**src/rtl/regfile_sb_pkg.sv**
```systemverilog
// Shared constants for the scoreboarded register file datapath.
package regfile_sb_pkg;

  localparam int unsigned DefaultDataW = 32;
  localparam int unsigned DefaultAddrW = 5;
  localparam int unsigned ZeroRegAddr  = 0;

endpackage

```
**src/rtl/regfile_sb_if.sv**
```systemverilog
// Write, read, issue and scoreboard-status signals of the register file.
interface regfile_sb_if #(
  parameter int unsigned DATA_W = regfile_sb_pkg::DefaultDataW,
  parameter int unsigned ADDR_W = regfile_sb_pkg::DefaultAddrW
);

  logic              reg_write;
  logic [ADDR_W-1:0] Rd;
  logic [DATA_W-1:0] data;
  logic [ADDR_W-1:0] Rs;
  logic [ADDR_W-1:0] Rt;
  logic [DATA_W-1:0] Out1;
  logic [DATA_W-1:0] Out2;
  logic              issue_valid;
  logic [ADDR_W-1:0] issue_rd;
  logic              rs_busy;
  logic              rt_busy;
  logic [ADDR_W:0]   busy_count;

  modport master (
    output reg_write, Rd, data, Rs, Rt, issue_valid, issue_rd,
    input  Out1, Out2, rs_busy, rt_busy, busy_count
  );

  modport slave (
    input  reg_write, Rd, data, Rs, Rt, issue_valid, issue_rd,
    output Out1, Out2, rs_busy, rt_busy, busy_count
  );

endinterface

```
**src/rtl/regfile_scoreboard.sv**
```systemverilog
// Per-register pending-producer bits with a registered population counter.
module regfile_scoreboard
  import regfile_sb_pkg::*;
#(
  parameter int unsigned ADDR_W   = DefaultAddrW,
  parameter bit          ZERO_REG = 1'b1,
  parameter bit          BYPASS   = 1'b1
) (
  input  logic              clk_i,
  input  logic              rst_ni,
  input  logic              issue_valid_i,
  input  logic [ADDR_W-1:0] issue_rd_i,
  input  logic              commit_i,
  input  logic [ADDR_W-1:0] commit_rd_i,
  input  logic [ADDR_W-1:0] rs_i,
  input  logic [ADDR_W-1:0] rt_i,
  output logic              rs_busy_o,
  output logic              rt_busy_o,
  output logic [ADDR_W:0]   busy_count_o
);

  localparam int unsigned Depth = 2 ** ADDR_W;
  localparam int unsigned CntW  = ADDR_W + 1;
  localparam logic [CntW-1:0] CntMax = CntW'(Depth);
  localparam logic [ADDR_W-1:0] ZeroA = ADDR_W'(ZeroRegAddr);

  logic [Depth-1:0] busy_q, busy_d;
  logic [CntW-1:0]  cnt_q, cnt_d;
  logic             set, inc, dec;

  always_comb begin
    set    = issue_valid_i && rst_ni && !(ZERO_REG && (issue_rd_i == ZeroA));
    // Same-address set and clear keeps the bit: the new producer wins.
    inc    = set && !busy_q[issue_rd_i];
    dec    = commit_i && busy_q[commit_rd_i] && !(set && (issue_rd_i == commit_rd_i));
    busy_d = busy_q;
    if (commit_i) busy_d[commit_rd_i] = 1'b0;
    if (set)      busy_d[issue_rd_i]  = 1'b1;
    cnt_d = cnt_q;
    if (inc && !dec && (cnt_q != CntMax)) begin
      cnt_d = cnt_q + CntW'(1);
    end else if (dec && !inc && (cnt_q != '0)) begin
      cnt_d = cnt_q - CntW'(1);
    end
  end

  always_ff @(posedge clk_i) begin
    if (!rst_ni) begin
      busy_q <= '0;
      cnt_q  <= '0;
    end else begin
      busy_q <= busy_d;
      cnt_q  <= cnt_d;
    end
  end

  always_comb begin
    rs_busy_o = busy_q[rs_i];
    rt_busy_o = busy_q[rt_i];
    if (BYPASS && commit_i && (commit_rd_i == rs_i) && !(set && (issue_rd_i == rs_i))) begin
      rs_busy_o = 1'b0;
    end
    if (BYPASS && commit_i && (commit_rd_i == rt_i) && !(set && (issue_rd_i == rt_i))) begin
      rt_busy_o = 1'b0;
    end
  end

  assign busy_count_o = cnt_q;

endmodule

```
**src/rtl/regfile_sb.sv**
```systemverilog
// Two-read one-write register file with optional forwarding and a busy scoreboard.
module regfile_sb
  import regfile_sb_pkg::*;
#(
  parameter int unsigned DATA_W   = DefaultDataW,
  parameter int unsigned ADDR_W   = DefaultAddrW,
  parameter bit          ZERO_REG = 1'b1,
  parameter bit          BYPASS   = 1'b1
) (
  input logic         clk,
  input logic         rst_n,
  regfile_sb_if.slave bus
);

  localparam int unsigned Depth = 2 ** ADDR_W;
  localparam logic [ADDR_W-1:0] ZeroA = ADDR_W'(ZeroRegAddr);

  logic [DATA_W-1:0] regs_q [Depth];
  logic              commit;

  // Writes during reset are ignored, so they must not forward either.
  assign commit = rst_n && bus.reg_write && !(ZERO_REG && (bus.Rd == ZeroA));

  always_ff @(posedge clk) begin
    if (!rst_n) begin
      for (int i = 0; i < Depth; i++) regs_q[i] <= '0;
    end else if (commit) begin
      regs_q[bus.Rd] <= bus.data;
    end
  end

  always_comb begin
    if (ZERO_REG && (bus.Rs == ZeroA)) begin
      bus.Out1 = '0;
    end else if (BYPASS && commit && (bus.Rd == bus.Rs)) begin
      bus.Out1 = bus.data;
    end else begin
      bus.Out1 = regs_q[bus.Rs];
    end
    if (ZERO_REG && (bus.Rt == ZeroA)) begin
      bus.Out2 = '0;
    end else if (BYPASS && commit && (bus.Rd == bus.Rt)) begin
      bus.Out2 = bus.data;
    end else begin
      bus.Out2 = regs_q[bus.Rt];
    end
  end

  regfile_scoreboard #(
    .ADDR_W  (ADDR_W),
    .ZERO_REG(ZERO_REG),
    .BYPASS  (BYPASS)
  ) u_scoreboard (
    .clk_i        (clk),
    .rst_ni       (rst_n),
    .issue_valid_i(bus.issue_valid),
    .issue_rd_i   (bus.issue_rd),
    .commit_i     (commit),
    .commit_rd_i  (bus.Rd),
    .rs_i         (bus.Rs),
    .rt_i         (bus.Rt),
    .rs_busy_o    (bus.rs_busy),
    .rt_busy_o    (bus.rt_busy),
    .busy_count_o (bus.busy_count)
  );

endmodule

```
**src/flat_wrapper.sv**
```systemverilog
// flat-port wrapper written by rule: the top's interface ports become plain ports
module regfile_sb_flat import regfile_sb_pkg::*;
#(
  parameter int unsigned DATA_W   = DefaultDataW,
  parameter int unsigned ADDR_W   = DefaultAddrW,
  parameter bit          ZERO_REG = 1'b1,
  parameter bit          BYPASS   = 1'b1
)
  (clk, rst_n, bus_reg_write, bus_Rd, bus_data, bus_Rs, bus_Rt, bus_issue_valid, bus_issue_rd, bus_Out1, bus_Out2, bus_rs_busy, bus_rt_busy, bus_busy_count);
  regfile_sb_if #(.DATA_W(DATA_W), .ADDR_W(ADDR_W)) bus_i ();
  input logic clk;
  input logic rst_n;
  input wire logic [$bits(bus_i.reg_write)-1:0] bus_reg_write;
  input wire logic [$bits(bus_i.Rd)-1:0] bus_Rd;
  input wire logic [$bits(bus_i.data)-1:0] bus_data;
  input wire logic [$bits(bus_i.Rs)-1:0] bus_Rs;
  input wire logic [$bits(bus_i.Rt)-1:0] bus_Rt;
  input wire logic [$bits(bus_i.issue_valid)-1:0] bus_issue_valid;
  input wire logic [$bits(bus_i.issue_rd)-1:0] bus_issue_rd;
  output wire logic [$bits(bus_i.Out1)-1:0] bus_Out1;
  output wire logic [$bits(bus_i.Out2)-1:0] bus_Out2;
  output wire logic [$bits(bus_i.rs_busy)-1:0] bus_rs_busy;
  output wire logic [$bits(bus_i.rt_busy)-1:0] bus_rt_busy;
  output wire logic [$bits(bus_i.busy_count)-1:0] bus_busy_count;
  assign bus_i.reg_write = bus_reg_write;
  assign bus_i.Rd = bus_Rd;
  assign bus_i.data = bus_data;
  assign bus_i.Rs = bus_Rs;
  assign bus_i.Rt = bus_Rt;
  assign bus_i.issue_valid = bus_issue_valid;
  assign bus_i.issue_rd = bus_issue_rd;
  assign bus_Out1 = bus_i.Out1;
  assign bus_Out2 = bus_i.Out2;
  assign bus_rs_busy = bus_i.rs_busy;
  assign bus_rt_busy = bus_i.rt_busy;
  assign bus_busy_count = bus_i.busy_count;
  regfile_sb #(.DATA_W(DATA_W), .ADDR_W(ADDR_W), .ZERO_REG(ZERO_REG), .BYPASS(BYPASS)) u_core (.clk(clk), .rst_n(rst_n), .bus(bus_i));
endmodule
```
**config.mk**
```make
export PLATFORM = asap7
export DESIGN_NAME = regfile_sb_flat
export DESIGN_NICKNAME = d
export VERILOG_FILES = /design/src/rtl/regfile_sb_pkg.sv /design/src/rtl/regfile_sb_if.sv /design/src/rtl/regfile_scoreboard.sv /design/src/rtl/regfile_sb.sv /design/src/flat_wrapper.sv
export SDC_FILE = /design/constraint.sdc
export NUM_CORES = 2
export LEC_CHECK = 0
export BUFFER_PORTS_ARGS = -buffer_cell BUFx2_ASAP7_75t_R
export CAP_MARGIN = 20
export CORE_AREA = 1 1 43.1 43.3
export CORNER = TC
export CTS_CLUSTER_SIZE = 20
export DETAILED_ROUTE_END_ITERATION = 7
export DIE_AREA = 0 0 44.1 44.3
export HOLD_SLACK_MARGIN = 2.0
export PLACE_DENSITY = 0.7
export SKIP_CTS_REPAIR_TIMING = 1
export SLEW_MARGIN = 20
export SYNTH_ARGS = -nofsm -noshare
export SYNTH_HDL_FRONTEND = slang
export SYNTH_SLANG_ARGS = --single-unit
```
**constraint.sdc**
```tcl
# times in ps, capacitances in fF
create_clock -name clk -period 580 [get_ports clk]
set_input_delay 58 -clock clk [delete_from_list [all_inputs] [get_ports clk]]
set_output_delay 58 -clock clk [all_outputs]
set_load 10 [all_outputs]
```
==> summary.txt <==
DRC Markers: 0
First-pass GRT wire length: 43300 um
Worst-Skew Late Latency: 119 ps
Pin count of the biggest net entering global routing: 186
DP HPWL: 18200 um
WHS Path Cells: 3
Predominant post-synthesis flop cell: DFFHQNx1
Placed insts: 8076
Register area share after synthesis: 0.328
Max Clk Rate: 1810 MHz
Initial Util: 0.516
Adder-Cell Fraction of Synth Area: 0
Worst Hold End: u_core.u_scoreboard.busy_q[26]
Synth Register Bits: 1029
Critical Path, Cell by Cell: BUFx8 > BUFx10 > OA211x2 > OA21x2 > OA33x2 > OA211x2 > OA21x2 > AO21x1 > BUFx2
# H-tree levels: 2
Setup crit end kind: primary output
CTS Sinks: 1029
Gate count of the mapped netlist: 8217
FF-to-FF path depth: 9
Worst Path Buf+Inv: 3
Vias: 80400
Skew final: 6.00 ps
Placed inst area: 896 um^2
Most numerous cell in the Yosys netlist: AO21x1
Slew @ Worst Pin: 337 ps
Die area: 1950 um^2
Post-synthesis cell type count: 43
CTS clk-pin slew, worst paths: 18 ps
Synth Net Count: 8273
XOR/XNOR share of the synthesized area: 0.00491
Hold wc startpoint: bus_issue_rd[3]
I/O pin cnt: 128
End of the worst register-to-register path: u_core.u_scoreboard.busy_count_o[4]
CP Launch Type: input port
Final nets: 7811
CP peak stage delay: 68 ps
Fin crit period: 552 ps
Critical path peak fanout: 60
Synth top area cells: DFFHQNx1, OA211x2, AO21x1
Post-DR wirelength/cell: 3.89 um
Total Routed Length: 31700 um
Status: complete, but fails checks
RePlAce Congestion: 0.619
Area share of the largest cell type after synthesis: 0.328
Setup TNS: 0 ps
Gr ovfl total: 0
1st-pass router iterations: 6
Post-synth top cells: AO21x1, AND3x1, INVx1
CTS tree: done
Chip height: 44.3 um
R2R Setup Slk: 183 ps
Worst rel slew slack: -0.0521
Worst min-delay path category: in2reg
P&R area growth vs syn: 0.464%
Peak VDD IR: 0.00335 V
Port-buffer cells: 127
Synth Cell Area: 915 um^2
Num rows: 156
Clk root buf: BUFx8
Compound-cell area share of the yosys netlist: 0.290
Final Hold Viols: 0
Lkg Pwr: 878 nW
CP required: 522 ps
Slowest CP cell: BUFx10
Ys async rst share: 0
Syn avg cell area: 0.111 um^2
Final design instance area without fill: 919 um^2
Fin cells: 8165
N_diodes: 0
Gr usage total: 0.185
Worst r2r src: u_core.u_scoreboard.busy_q[4]
Crit-path leading delay family: compound AO/OA/AOI/OAI gates
Setup violators final: 0
Core area: 1770 um^2
Num CTS Buffers: 58
Power density over the cells: 4850 nW/um^2
Max-Cap Viols: 0
Max-slew violations: 33
Leading area contributor after synthesis: DFFHQNx1
Share of layout cells above drive strength 1: 0.225
CP arrival: 494 ps
Vias in the first global route: 64800
CTS max path bufs: 3
Crit Path Category: in2out
Final period utilization: 0.952
Die X: 44.1 um
Initial DRC Count: 3074
Failing checks: max-slew violations
Simple-gate share of the synthesized area: 0.256
Yosys warns: 1
Largest family of logic cells by synthesized area: compound AO/OA/AOI/OAI gates
ANT nets after route: 0
Vias/cell: 9.85
RSZ-0062 raised after global routing: no
flip-flops by register name, summed over array words and instances (netlist names):
register                          flops
u_core.regs_q                       992
u_core.u_scoreboard.busy_q           31
u_core.u_scoreboard.busy_count_o      6
worst max-delay path by stage:
stage                                startpoint            to  slack [ps]  cells after the start
after floorplan                       bus_Rt[1]  bus_Out2[27]         137                     10
after global placement                bus_Rt[1]  bus_Out2[21]          80                      9
after detailed placement              bus_Rt[1]  bus_Out2[21]          73                      9
after CTS                 u_core.regs_q[27][16]  bus_Out2[16]          71                      9
after global routing                  bus_Rt[1]   bus_Out2[5]          49                      9
final                                 bus_Rt[1]   bus_Out2[5]          28                      9
layout by cell type, fill, tap and decap left out, types with 68 or more instances in the layout:
master,instances
OA211x2,942
NAND2x1,1008
AND2x2,68
BUFx2,137
BUFx6f,68
INVx1,1051
BUFx3,126
OA21x2,200
DFFHQNx1,1029
OR3x1,340
AO21x1,1220
AND3x1,1117
report_power, final:
part / internal, mW / switching, mW / total (mW)
registers: 2.13 / 0.0138 / 2.14
logic: 0.317 / 0.503 / 0.821
clock network: 0.734 / 0.755 / 1.49
total: 3.18 / 1.27 / 4.45
layout make-up:
cell class              count  area [um^2]
clock buffers              77         20.3
clock inverters             2        0.175
fillers                  9364          853
inverters                1059         46.6
multi-input cells        5264          504
flip-flops and latches   1029          300
well taps                 391         11.4
repair buffers            343         36.3
routing by layer:
| layer | vias to the layer above | GRT usage | routed length [um] |
|---|---|---|---|
| M5 | 44 | 0.0450 | 1240 |
| M1 | 27200 | - | - |
| M2 | 43200 | 0.414 | 9490 |
| M7 | - | 0.00226 | 49 |
| M3 | 8942 | 0.373 | 14900 |
| M6 | 26 | 0.000751 | 42 |
| M4 | 961 | 0.0687 | 5970 |
kinds of logic (layout without fill, tap and decap cells):
family | Yosys count | in the layout
compound gates | 2571 | 2571
xor+xnor | 28 | 28
buf+inv | 1924 | 1481
flops | 1029 | 1029
simple gates | 2665 | 2665
worst min-delay path: cells and delay by family:
family | cells | cell delay (ps)
AO/OA/AOI/OAI | 1 | 21
buffers and inverters | 1 | 29
AND/OR/NAND/NOR | 1 | 28
stage by stage:
| step | power [mW] | worst slack, ps | utilization | hold slack, ps |
|---|---|---|---|---|
| global placement | 3.01 | 79.6 | 0.506 | 75.8 |
| CTS | 4.41 | 70.6 | 0.517 | -25.1 |
| global route | 4.51 | 48.7 | 0.519 | 2.57 |
| finish | 4.45 | 27.6 | 0.519 | 9.63 |
| floorplan | 2.87 | 137 | - | 66.2 |
| detailed placement | 3.01 | 73.0 | 0.506 | 76.6 |
Power figures use the tool's default switching activity.
